### src/rtl/ucie_ctl_sb_tx_arbiter.sv
// Credit-based round-robin arbiter sharing one sideband TX message path between NREQ requesters.
// Optional build macro UCIE_CTL_SB_ARB_PRIORITY_EN gives requester 0 fixed top priority.
module ucie_ctl_sb_tx_arbiter #(
  parameter int unsigned NC      = 32,
  parameter int unsigned NREQ    = 3,
  parameter int unsigned CREDITS = 4
) (
  input  logic                     i_clk,
  input  logic                     i_rst_n,
  input  logic                     i_enable,
  input  logic [NREQ-1:0]          i_req_valid,
  input  logic [NREQ-1:0][NC-1:0]  i_req_data,
  output logic [NREQ-1:0]          o_req_grant,
  output logic                     o_sb_valid,
  output logic [NC-1:0]            o_sb_data,
  input  logic                     i_sb_crd_return,
  output logic [3:0]               o_credit_cnt,
  output logic                     o_busy,
  output logic                     o_crd_overflow
);

  localparam int unsigned PW = (NREQ > 1) ? $clog2(NREQ) : 1;
  localparam int unsigned CW = 4;

  typedef enum logic {IDLE, SEND} state_t;

  state_t            state_q, state_d;
  logic [PW-1:0]     ptr_q, ptr_d;
  logic [CW-1:0]     crd_q, crd_d;
  logic [NREQ-1:0]   grant_q, grant_d;
  logic              sb_valid_q, sb_valid_d;
  logic [NC-1:0]     sb_data_q, sb_data_d;
  logic              ovf_q, ovf_d;

  logic [NREQ-1:0]   rr_req;
  logic [2*NREQ-1:0] req2;
  logic              win_found;
  logic [PW-1:0]     win_idx;
  logic              issue;

  // Winner search: first requester above the pointer in a doubled request vector (handles wrap).
  always_comb begin
    rr_req    = i_req_valid;
`ifdef UCIE_CTL_SB_ARB_PRIORITY_EN
    rr_req[0] = 1'b0;
`endif
    req2      = {rr_req, rr_req};
    win_found = 1'b0;
    win_idx   = '0;
    for (int unsigned k = 0; k < 2*NREQ; k++) begin
      if (!win_found && (k > 32'(ptr_q)) && req2[k]) begin
        win_found = 1'b1;
        win_idx   = PW'((k >= NREQ) ? (k - NREQ) : k);
      end
    end
`ifdef UCIE_CTL_SB_ARB_PRIORITY_EN
    if (i_req_valid[0]) begin
      win_found = 1'b1;
      win_idx   = '0;
    end
`endif
  end

  // Next-state, issue and credit bookkeeping.
  always_comb begin
    state_d    = state_q;
    ptr_d      = ptr_q;
    crd_d      = crd_q;
    grant_d    = '0;
    sb_valid_d = 1'b0;
    sb_data_d  = sb_data_q;
    ovf_d      = ovf_q;
    issue      = 1'b0;
    case (state_q)
      IDLE: begin
        if (i_enable && (crd_q != '0) && win_found) begin
          issue            = 1'b1;
          state_d          = SEND;
          grant_d[win_idx] = 1'b1;
          sb_valid_d       = 1'b1;
          sb_data_d        = i_req_data[win_idx];
`ifdef UCIE_CTL_SB_ARB_PRIORITY_EN
          if (win_idx != '0) ptr_d = win_idx;
`else
          ptr_d            = win_idx;
`endif
        end
      end
      SEND:    state_d = IDLE;
      default: state_d = IDLE;
    endcase
    if (issue && !i_sb_crd_return) begin
      crd_d = crd_q - CW'(1);
    end else if (!issue && i_sb_crd_return) begin
      if (crd_q == CW'(CREDITS)) ovf_d = 1'b1;
      else                       crd_d = crd_q + CW'(1);
    end
  end

  always_ff @(posedge i_clk or negedge i_rst_n) begin
    if (!i_rst_n) begin
      state_q    <= IDLE;
      ptr_q      <= PW'(NREQ - 1);
      crd_q      <= CW'(CREDITS);
      grant_q    <= '0;
      sb_valid_q <= 1'b0;
      sb_data_q  <= '0;
      ovf_q      <= 1'b0;
    end else begin
      state_q    <= state_d;
      ptr_q      <= ptr_d;
      crd_q      <= crd_d;
      grant_q    <= grant_d;
      sb_valid_q <= sb_valid_d;
      sb_data_q  <= sb_data_d;
      ovf_q      <= ovf_d;
    end
  end

  assign o_req_grant    = grant_q;
  assign o_sb_valid     = sb_valid_q;
  assign o_sb_data      = sb_data_q;
  assign o_credit_cnt   = crd_q;
  assign o_busy         = (state_q == SEND);
  assign o_crd_overflow = ovf_q;

endmodule
### config.mk
export PLATFORM = asap7
export DESIGN_NAME = ucie_ctl_sb_tx_arbiter
export DESIGN_NICKNAME = d
export VERILOG_FILES = /design/src/rtl/ucie_ctl_sb_tx_arbiter.sv
export SDC_FILE = /design/constraint.sdc
export NUM_CORES = 1
export LEC_CHECK = 0
export ABC_CLOCK_PERIOD_IN_PS = 720
export BUFFER_PORTS_ARGS = -buffer_cell BUFx2_ASAP7_75t_R
export CAP_MARGIN = 10
export CORE_MARGIN = 1
export CORE_UTILIZATION = 50
export CORNER = TC
export DETAILED_ROUTE_END_ITERATION = 10
export HOLD_SLACK_MARGIN = 12.0
export PLACE_DENSITY = 0.93
export RECOVER_POWER = 25
export SETUP_SLACK_MARGIN = 10.0
export SYNTH_ARGS = -nofsm -noshare
export SYNTH_HDL_FRONTEND = slang
export SYNTH_SLANG_ARGS = --single-unit
### constraint.sdc
# times in ps, capacitances in fF
create_clock -name i_clk -period 720 [get_ports i_clk]
set_input_delay 72 -clock i_clk [delete_from_list [all_inputs] [get_ports i_clk]]
set_output_delay 72 -clock i_clk [all_outputs]
set_load 2 [all_outputs]
# == Word-level counts from Yosys, hierarchy flattened ==
# Index checks and enable logic that the tools add are counted.
# op_classes
n_addsub,2
magnitude_cmp,5
n_eq_ne,2
muxes,22
bitwise,2
n_reduce_logical,23
# op_table
op,count
32-bit binary-select mux with 2-bit select,1
32-bit 2-to-1 mux,1
1-bit logical AND,12
4-bit 2-to-1 mux,3
1-bit 2-to-1 mux,9
2-bit 2-to-1 mux,4
1-bit zero test,6
3-bit 2-to-1 mux,2
"4-bit by 1-bit adder with 4-bit output, second input constant",1
"4-bit by 3-bit equality test with 1-bit output, second input constant",1
"2-bit > comparator, first input constant",2
2-bit AND reduction,2
4-bit nonzero test,1
"4-bit by 1-bit subtractor with 4-bit output, second input constant",1
"2-bit by 3-bit < comparator with 1-bit output, second input constant",1
3-bit AND reduction,1
1-bit demux with 2-bit select,1
"2-bit by 1-bit greater-or-equal comparator with 1-bit output, second input constant",1
"1-bit by 2-bit > comparator with 1-bit output, first input constant",1
"2-bit != test, second input constant",1
1-bit inverter,2
1-bit one-hot mux with 2 select lines,1
2-bit nonzero test,1
# word_totals
ff_bits,44
in_bits,103
out_inout_bits,42
elab_cells,63

# == Longest topological paths before layout ==
# Gate-level depths: netlist of the first run.
# logic_depth
ltp_word,24
mapped_depth,10
mapped_depth_nobuf,8

# == Worst setup path before layout of the first run ==
# No wires, ideal clock.
# synth_timing
path_kind,register to register
start,"register crd_q[2], in the netlist o_credit_cnt[2]"
end,"register crd_q[1], in the netlist o_credit_cnt[1]"
setup_time_ps,8.7
arrival_ps,303.1
t_required_ps,711.3
setup_slack_ps,408.2
path_stages_with_launch,9
path_buffers,1
synth_period_minus_slack_ps,311.8
cell_sequence,DFFASRHQNx1 > AND3x4 > AO221x1 > BUFx6f > NOR2x2 > FAx1 > INVx1 > OA211x2 > OR3x1
# synth_between
elab_chain_len,9
word_cells_on_any_way,13
cone_classes,eq/ne: 2; mux: 3; reduce/logical: 8
# synth_rtl
element,line,rtl
start: declaration,29,"logic [CW-1:0] crd_q, crd_d;"
start signal: assignment,104,crd_q <= CW'(CREDITS);
start signal: assignment,112,crd_q <= crd_d;
4-bit nonzero test,76,if (i_enable && (crd_q != '0) && win_found) begin
1-bit logical AND (2 in series),76,
1-bit 2-to-1 mux,76,
1-bit 2-to-1 mux,74,case (state_q)
1-bit zero test,94,end else if (!issue && i_sb_crd_return) begin
1-bit logical AND,94,
2-bit nonzero test (no source line),n/a,
2-bit AND reduction (no source line),n/a,
# Parallel ways exist; a longest one is shown, timed or not.
# A chain may end at the register's enable or synchronous reset.

# == Worst setup path in the final report of the first run ==
# layout_timing
start,"register crd_q[2], in the netlist o_credit_cnt[2]"
end,"register sb_data_q[26], in the netlist o_sb_data[26]"
# layout_between
elab_chain_len,4
# layout_rtl
element,line,rtl
4-bit nonzero test,76,
1-bit logical AND (2 in series),76,
2-bit AND reduction (no source line),n/a,
end signal: assignment,115,sb_data_q <= sb_data_d;
end: declaration,32,"logic [NC-1:0] sb_data_q, sb_data_d;"
# Every way passes these cells.

==> results of run 1 <==
[state kept, by name, indices dropped and copies added, names as in the netlist]
name	flops
o_req_grant	3
o_sb_data	32
o_crd_overflow	1
o_sb_valid	1
ptr_q	2
o_credit_cnt	4
[worst min-delay path by stage]
stage	from	end	depth (start not counted)
global placement	ptr_q[1]	ptr_q[1]	1
CTS	i_req_data[65]	o_sb_data[1]	2
floorplan	i_rst_n	o_credit_cnt[2]	0
finish	i_req_data[82]	o_sb_data[18]	2
detailed placement	ptr_q[1]	ptr_q[1]	1
global route	i_req_data[82]	o_sb_data[18]	2
[cells by family (layout without fill, tap and decap cells)]
family	after synthesis	in the layout
xor+xnor	2	2
buf+inv	76	204
fa+ha+maj	1	1
flops	43	43
other cells	1	43
compound gates	76	76
simple gates	53	53
[where the power goes]
group | total (mW) | switching [mW] | internal (mW)
Combinational | 0.217 | 0.112 | 0.105
Clock | 0.0411 | 0.0230 | 0.0181
Sequential | 0.136 | 0.0155 | 0.120
[critical path: stages, from the launching register on]
cell and delay (ps):
DFFASRHQNx1 83, AND3x4 36, AO221x1 79, INVx8 41, NAND2x2 67, OA222x2 54
[layout by cell type (no fill, tap or decap), types with 2 or more instances in the layout]
cell         instances
AND4x1              34
INVx1               51
DFFASRHQNx1         43
AND3x1               2
OR3x2                2
NOR2x1               3
TIEHIx1             43
OAI21x1              3
NAND2x1              2
AO21x1              36
BUFx2              149
OR3x1                3
AO221x1              2
XNOR2x2              2
OA222x2             32
[final cells by class]
class / instances / area, um2 / area share, %
multi-input combinational: 132 / 16.0 / 32.2
inverter: 52 / 2.38 / 4.78
tap: 62 / 1.81 / 3.64
timing repair buffer: 144 / 10.5 / 21.1
clock buffer: 7 / 0.744 / 1.50
sequential: 43 / 16.3 / 32.8
clock inverter: 1 / 0.0729 / 0.147
tie: 43 / 1.88 / 3.79
[layer usage]
metal	track usage [%]	wire length, um	vias up
M1	-	-	1227
M2	21.4	289	1719
M3	20.8	458	343
M4	4.03	148	83
M5	5.10	79	0
M6	0	0	0
M7	0	0	-
==> impl_metrics.ini, run 1 <==
[status]
outcome = finished clean

[yosys]
synth-simple-area-share_pct = 15.4
ys_seq_elements = 43
synthXorXnorAreaFrac_pct = 0.864
synth_common_cells = 51 x INVx1, 43 x DFFASRHQNx1, 36 x AO21x1
yosysSeqAreaShare_pct = 43.9
synthArstFlopShare_pct = 100
synth-main-ff-cell = DFFASRHQNx1
synth_compound_area_share_pct = 26.3
synth_cell_types = 30
syn_area_um2 = 37.1
synth.top_cell.area_share_pct = 43.9
syn_inst = 252
synthesis.yosys.warnings = 1
synth_comb_area_leader = compound AO/OA/AOI/OAI gates
avgSynthCellArea_um2 = 0.147
synth.area.top_cells = DFFASRHQNx1 44%, OA222x2 15%, AND4x1 9.3%, AO21x1 8.5%, INVx1 6.0%
post-synth-top-count-cell = INVx1
synth_fa_ha_area_share_pct = 0.550
synth_top_area_cell = DFFASRHQNx1

[sta]
grt_setup_unrepaired = no
worstMarginPinSlew_ps = 206
report.final.hold_viol_count = 0
slew_viol_final = 0
fin_setup_tns_ps = 0
max_freq_mhz = 2560
setup_ws_ps = 329
fin_crit_sh_pct = 54.3
fin_crit_ps = 391
slew-limit-headroom_pct = 35.8
setup_viol = 0
hold_ws_ps = 37.6
final.setup_skew_ps = 5.99

[clock_tree]
clock_latency_ps = 55
clkTransAtPathRegs_ps = 41
cts_num_sinks = 43
cts_buffer_depth = 2
cts_tree = done
ctsHoldBuffers = 0
postCtsResizedCells = 0
cts_root_buffer = BUFx2
cts_made_buffers = 5
post-cts-setup-buffers = 0
cts_max_level = 2

[floorplanning]
die_w_um = 10.6
fp.dieH_um = 10.6
dieArea_um2 = 113
num_rows = 31
core-area_um2 = 71.9
start_util_pct = 51.7
io-pin-count = 145

[setup_path]
reg2regPathDepth = 5
required_ps = 757
crit_path_start_kind = flip-flop
r2r_end = o_sb_data[26]
ff2ff_setup_slack_ps = 329
crit_start = o_credit_cnt[2]
crit_type = reg -> reg
cp_data_arrival_time_ps = 428
r2r-start = o_credit_cnt[2]
worstSetupEndpoint = o_sb_data[26]
critPathMaxFanout = 37
critPathCaptureType = flip-flop

[global_route]
grt.total_usage_pct = 10.5
grt_pass1_vias = 3226
grt_max_degree = 44
grt_pass1_wl_mm = 1.50
overflow = 0

[routing]
drt_first_iter_violations = 58
dr.pass1.iters = 4
drt-vias-per-instance = 6.97
drc = 0
wl_per_cell_um = 2.02
routed_wl_um = 976
vias = 3372
ant_nets = 0

[cells_and_area]
fill_cells = 395
final_util_pct = 69.1
diodes = 0
syn_to_final_growth_pct = 33.8
drive_above_1_share_pct = 46.4
final_nets = 525
stdcell_area_um2 = 49.7
layout.cells.non_filler = 484

[power]
p_leak_nw = 32.2
powerDensity_nw_per_um2 = 7940
vdd_ir_drop_max_uv = 2140
total_power_mw = 0.394

[place]
dp_slack_ps = 293
hpwlAfterDp_um = 750
gp_congestion = 0.524
io_buffers = 144
dp.cells = 476
place_area_um2 = 48.9

[hold_path]
hp-class = in -> reg

[flow_run]
cap_viol_max_count = 0
Note: power is estimated with default switching activity, not from simulation.
==> run 2, diff against run 1 <==
Settings changed: ABC_CLOCK_PERIOD_IN_PS 720 to 370, CORE_UTILIZATION 50 to 48, PLACE_DENSITY 0.93 to 0.9.
Clock period 720 ps to 370 ps, I/O delays scaled along.
==> run 2 against run 1 <==
Total power is 98% higher. Clock power increased by 87%. Non-clock buffer count grew 39. Largest power group unchanged. Highest routed layer unchanged.
==> impl_metrics.ini, run 2 (synthesis gave the netlist of run 1 again) <==
[place]
dp.cells = 483
dp_slack_ps = 27.0
place_area_um2 = 49.4
io_buffers = 144
hpwlAfterDp_um = 755
gp_congestion = 0.528

[clock_tree]
cts_num_sinks = 43
post-cts-setup-buffers = 0
clkTransAtPathRegs_ps = 39
cts_made_buffers = 5
clock_latency_ps = 54
cts_max_level = 2
cts_tree = done
cts_buffer_depth = 2
cts_root_buffer = BUFx2

[setup_path]
critPathCaptureType = flip-flop
crit_path_max_incr_delay_ps = 81
required_ps = 410
r2r-start = o_credit_cnt[2]
crit_type = reg -> reg
crit_chain = AND3x4 -> AO221x1 -> NOR2x2 -> FAx1 -> INVx1 -> AND4x1 -> OR3x1
r2r_end = o_credit_cnt[1]
ff2ff_setup_slack_ps = 32
cp_data_arrival_time_ps = 378
crit_path_top_delay_cell = DFFASRHQNx1
path_buf_inv = 1
critPathMaxFanout = 5
reg2regPathDepth = 7
cp_top_family = simple AND/OR/NAND/NOR gates
crit_path_start_kind = flip-flop

[hold_path]
hp-class = in -> reg
worstHoldStart = i_req_data[78]
min_path_cells = 3
whs_endpoint = o_sb_data[14]

[sta]
fin_crit_sh_pct = 91.3
slew_viol_final = 0
final.setup_skew_ps = 5.61
report.final.hold_viol_count = 0
setup_ws_ps = 32.1
hold_ws_ps = 21.2
fin_setup_tns_ps = 0
setup_viol = 0
max_freq_mhz = 2960
fin_crit_ps = 338
worstMarginPinSlew_ps = 147
slew-limit-headroom_pct = 54.1
grt_setup_unrepaired = no

[power]
switching_share_pct = 38.1
power_frac_seq_pct = 33.9
p_int_mw = 0.482
pwr-share-comb_pct = 56.2
powerDensity_nw_per_um2 = 14800
switchingPower_mw = 0.297
clkPwrFrac_pct = 9.9
p_leak_nw = 35.2
total_power_mw = 0.779
vdd_ir_drop_max_uv = 3030

[floorplanning]
die_w_um = 10.8
core-area_um2 = 75.6
start_util_pct = 49.1
io-pin-count = 145
dieArea_um2 = 117
num_rows = 32
fp.dieH_um = 10.8

[routing]
wl_per_cell_um = 1.99
drt_first_iter_violations = 126
routed_wl_mm = 1.05
drt-vias-per-instance = 6.86
vias = 3610
ant_nets = 0
drc = 0
dr.pass1.iters = 4

[cells_and_area]
largest_reg_flops = 32
syn_to_final_growth_pct = 42.1
layout.cells.non_filler = 526
layout_common_cells = 185 x BUFx2, 51 x INVx1, 43 x DFFASRHQNx1, 43 x TIEHIx1, 36 x AO21x1
stdcell_area_um2 = 52.8
layout_commonest_cell = BUFx2
final_nets = 565
final_util_pct = 69.8
drive_above_1_share_pct = 51.1
diodes = 0
fill_cells = 403

[global_route]
overflow = 0
grt.total_usage_pct = 11.0
grt_pass1_vias = 3534
grt_pass1_wl_mm = 1.61
grt_max_degree = 38

[status]
outcome = finished clean

[flow_run]
cap_viol_max_count = 0
-- run 2: per-layer routing --
metal | track usage [%] | up-vias | wire, um
M1 | - | 1308 | -
M7 | 0 | - | 0
M2 | 23.4 | 1855 | 320
M4 | 3.81 | 91 | 151
M6 | 0 | 0 | 0
M3 | 22.6 | 356 | 500
M5 | 4.26 | 0 | 74
-- run 2: repair_timing --
item	in CTS	in global routing
hold buffers	33	1
hold endpoints to repair	59	1
setup endpoints to repair	0	28
gates resized for setup	0	1
-- run 2: layout make-up --
class	count	area [um2]	share of cell area [%]
clock buffer	8	0.787	1.49
inverter	52	2.38	4.51
multi-input combinational	133	16.1	30.6
sequential	43	16.3	30.9
tap	64	1.87	3.54
tie	43	1.88	3.57
timing repair buffer	183	13.4	25.4
-- run 2: worst max path at each step --
| stage | from | endpoint | slack (ps) | depth (start not counted) |
|---|---|---|---|---|
| finish | o_credit_cnt[2] | o_credit_cnt[1] | 32 | 7 |
| global placement | o_credit_cnt[2] | o_sb_data[30] | 35 | 5 |
| floorplan | o_credit_cnt[2] | o_credit_cnt[1] | 58 | 8 |
| detailed placement | o_credit_cnt[2] | o_sb_data[1] | 27 | 5 |
| global route | o_credit_cnt[2] | o_credit_cnt[1] | 21 | 7 |
| CTS | o_credit_cnt[2] | o_sb_data[7] | 23 | 5 |
-- run 2: tightest hold or removal path, cell delays in order --
cell     delay (ps)
BUFx2            15
BUFx2            17
OA222x2          28
-- run 2: power by group through the flow --
| stage | Sequential (mW) | Combinational, mW | Clock (mW) |
|---|---|---|---|
| finish | 0.264 | 0.437 | 0.0770 |
| global route | 0.267 | 0.458 | 0.0810 |
| CTS | 0.264 | 0.435 | 0.0771 |
| detailed placement | 0.268 | 0.428 | 0 |
| global placement | 0.267 | 0.421 | 0 |
| floorplan | 0.265 | 0.330 | 0 |
==> run 3, diff against run 2 <==
Settings changed: ABC_CLOCK_PERIOD_IN_PS 370 to 405, CORE_UTILIZATION 48 to 50, PLACE_DENSITY 0.9 to 0.93.
Clock period 370 ps to 405 ps, I/O delays scaled along.
==> run 3 against run 2 <==
Worst setup slack lost 3.6 ps. Flip-flop and latch count is the same. Total power is 11% lower. Utilization up 2.6 points. Critical path depth fell by 1. Sequential power down 8.3%. Highest routed layer unchanged. Via count rose by 0.33%. Maximum frequency shrank 10%. Worst hold slack worse by 1.1 ps. Wire length fell by 0.86%. Global-route usage grew 0.22 points.
==> impl_metrics.ini, run 3 (synthesis gave the netlist of run 1 again) <==
[status]
outcome = finished clean

[power]
pwr-share-comb_pct = 57.4
p_int_mw = 0.424
p_leak_nw = 34.5
powerDensity_nw_per_um2 = 13400
vdd_ir_drop_max_uv = 3020
power_frac_seq_pct = 34.7
switchingPower_mw = 0.271
clkPwrFrac_pct = 7.9
switching_share_pct = 38.9

[sta]
slew_viol_final = 0
fin_crit_ps = 377
final.setup_skew_ps = 4.91
setup_viol = 0
slew-limit-headroom_pct = 40.2
fin_setup_tns_ps = 0
worstMarginPinSlew_ps = 191
grt_setup_unrepaired = no
setup_ws_ps = 28.4
report.final.hold_viol_count = 0
fin_crit_sh_pct = 93.0
max_freq_mhz = 2660

[place]
io_buffers = 144
place_area_um2 = 49.2
gp_congestion = 0.525
hpwlAfterDp_um = 768
dp_slack_ps = 44.6

[clock_tree]
cts_num_sinks = 43
clock_latency_ps = 53
clkTransAtPathRegs_ps = 36
postCtsResizedCells = 0
cts_made_buffers = 5
cts_root_buffer = BUFx2
cts_tree = done
cts_max_level = 2
cts_buffer_depth = 2

[floorplanning]
io-pin-count = 145
start_util_pct = 51.7
fp.dieH_um = 10.6
die_w_um = 10.6
dieArea_um2 = 113
core-area_um2 = 71.9
num_rows = 31

[routing]
vias = 3622
routed_wl_mm = 1.04
wl_per_cell_um = 2.00
dr.pass1.iters = 5
drt_first_iter_violations = 102
drc = 0
ant_nets = 0
drt-vias-per-instance = 6.98

[setup_path]
crit_chain = AND3x4 -> AO221x1 -> BUFx3 -> INVx8 -> NAND2x2 -> OA222x2
required_ps = 441
critPathCaptureType = flip-flop
cp_data_arrival_time_ps = 412
crit_path_max_incr_delay_ps = 83
crit_type = reg -> reg
crit_path_start_kind = flip-flop
crit_path_top_delay_cell = DFFASRHQNx1
critPathMaxFanout = 37
path_buf_inv = 2
cp_top_family = compound AO/OA/AOI/OAI gates

[global_route]
grt_pass1_wl_mm = 1.63
grt_use_m4_pct = 3.99
grt_busiest_layer = M3
grt.m2_usage_pct = 21.9
grt_pass1_vias = 3610
grtUsagem3_pct = 23.9
grt_max_degree = 44
overflow = 0
grt.total_usage_pct = 11.3

[cells_and_area]
stdcell_area_um2 = 52.1
final_nets = 561
layout_commonest_cell = BUFx2
fill_cells = 378
largest_reg_flops = 32
drive_above_1_share_pct = 50.5
diodes = 0
layout_common_cells = 182 x BUFx2, 51 x INVx1, 43 x DFFASRHQNx1, 43 x TIEHIx1, 36 x AO21x1
syn_to_final_growth_pct = 40.2

[hold_path]
hp-class = in -> async

[flow_run]
cap_viol_max_count = 0
-- run 3: cell type report --
| cell class | count | area (um2) | area share [%] |
|---|---|---|---|
| inverters | 52 | 2.38 | 4.57 |
| repair buffers | 180 | 13.2 | 25.3 |
| well taps | 62 | 1.81 | 3.47 |
| multi-input cells | 132 | 16.0 | 30.7 |
| clock buffers | 6 | 0.437 | 0.840 |
| clock inverters | 1 | 0.0729 | 0.140 |
| flip-flops and latches | 43 | 16.3 | 31.3 |
| tie cells | 43 | 1.88 | 3.61 |
-- run 3: through the flow --
stage / instances / total power, mW / util, % / hold slack (ps)
floorplan: 294 / 0.544 / - / 13.8
global placement: 480 / 0.628 / 68.5 / 66.3
detailed placement: 480 / 0.638 / 68.5 / 68.0
CTS: 519 / 0.694 / 72.4 / 21.9
global route: 519 / 0.718 / 72.4 / 22.3
finish: 519 / 0.695 / 72.4 / 20.2
-- run 3: path summary, 6_finish.rpt --
check | startpoint | cells after the start | slack, ps | to
max | o_credit_cnt[2] | 6 | 28 | o_sb_data[8]
min reg2reg | o_crd_overflow | 2 | 65 | o_crd_overflow
min | i_rst_n | 1 | 20 | o_sb_valid
min in group i_clk | i_req_data[95] | 3 | 25 | o_sb_data[31]
max reg2reg | o_credit_cnt[2] | 6 | 28 | o_sb_data[8]
max in group asynchronous | i_rst_n | 1 | 306 | ptr_q[1]
-- run 3: power groups by stage --
stage | Combinational (mW) | Sequential (mW) | Clock (mW)
floorplan | 0.302 | 0.242 | 0
global placement | 0.384 | 0.244 | 0
detailed placement | 0.392 | 0.246 | 0
CTS | 0.398 | 0.241 | 0.0552
global route | 0.415 | 0.245 | 0.0582
finish | 0.399 | 0.242 | 0.0546
-- run 3: repair_timing --
action | in CTS | in global routing
setup buffers | 0 | 0
endpoints found under the hold margin | 32 | 0
hold buffers | 32 | 0
-- run 3: per-layer routing --
| metal | wire length, um | vias to the layer above |
|---|---|---|
| M5 | 84 | 0 |
| M2 | 303 | 1843 |
| M6 | 0 | 0 |
| M4 | 157 | 94 |
| M1 | - | 1299 |
| M3 | 493 | 386 |
| M7 | 0 | - |
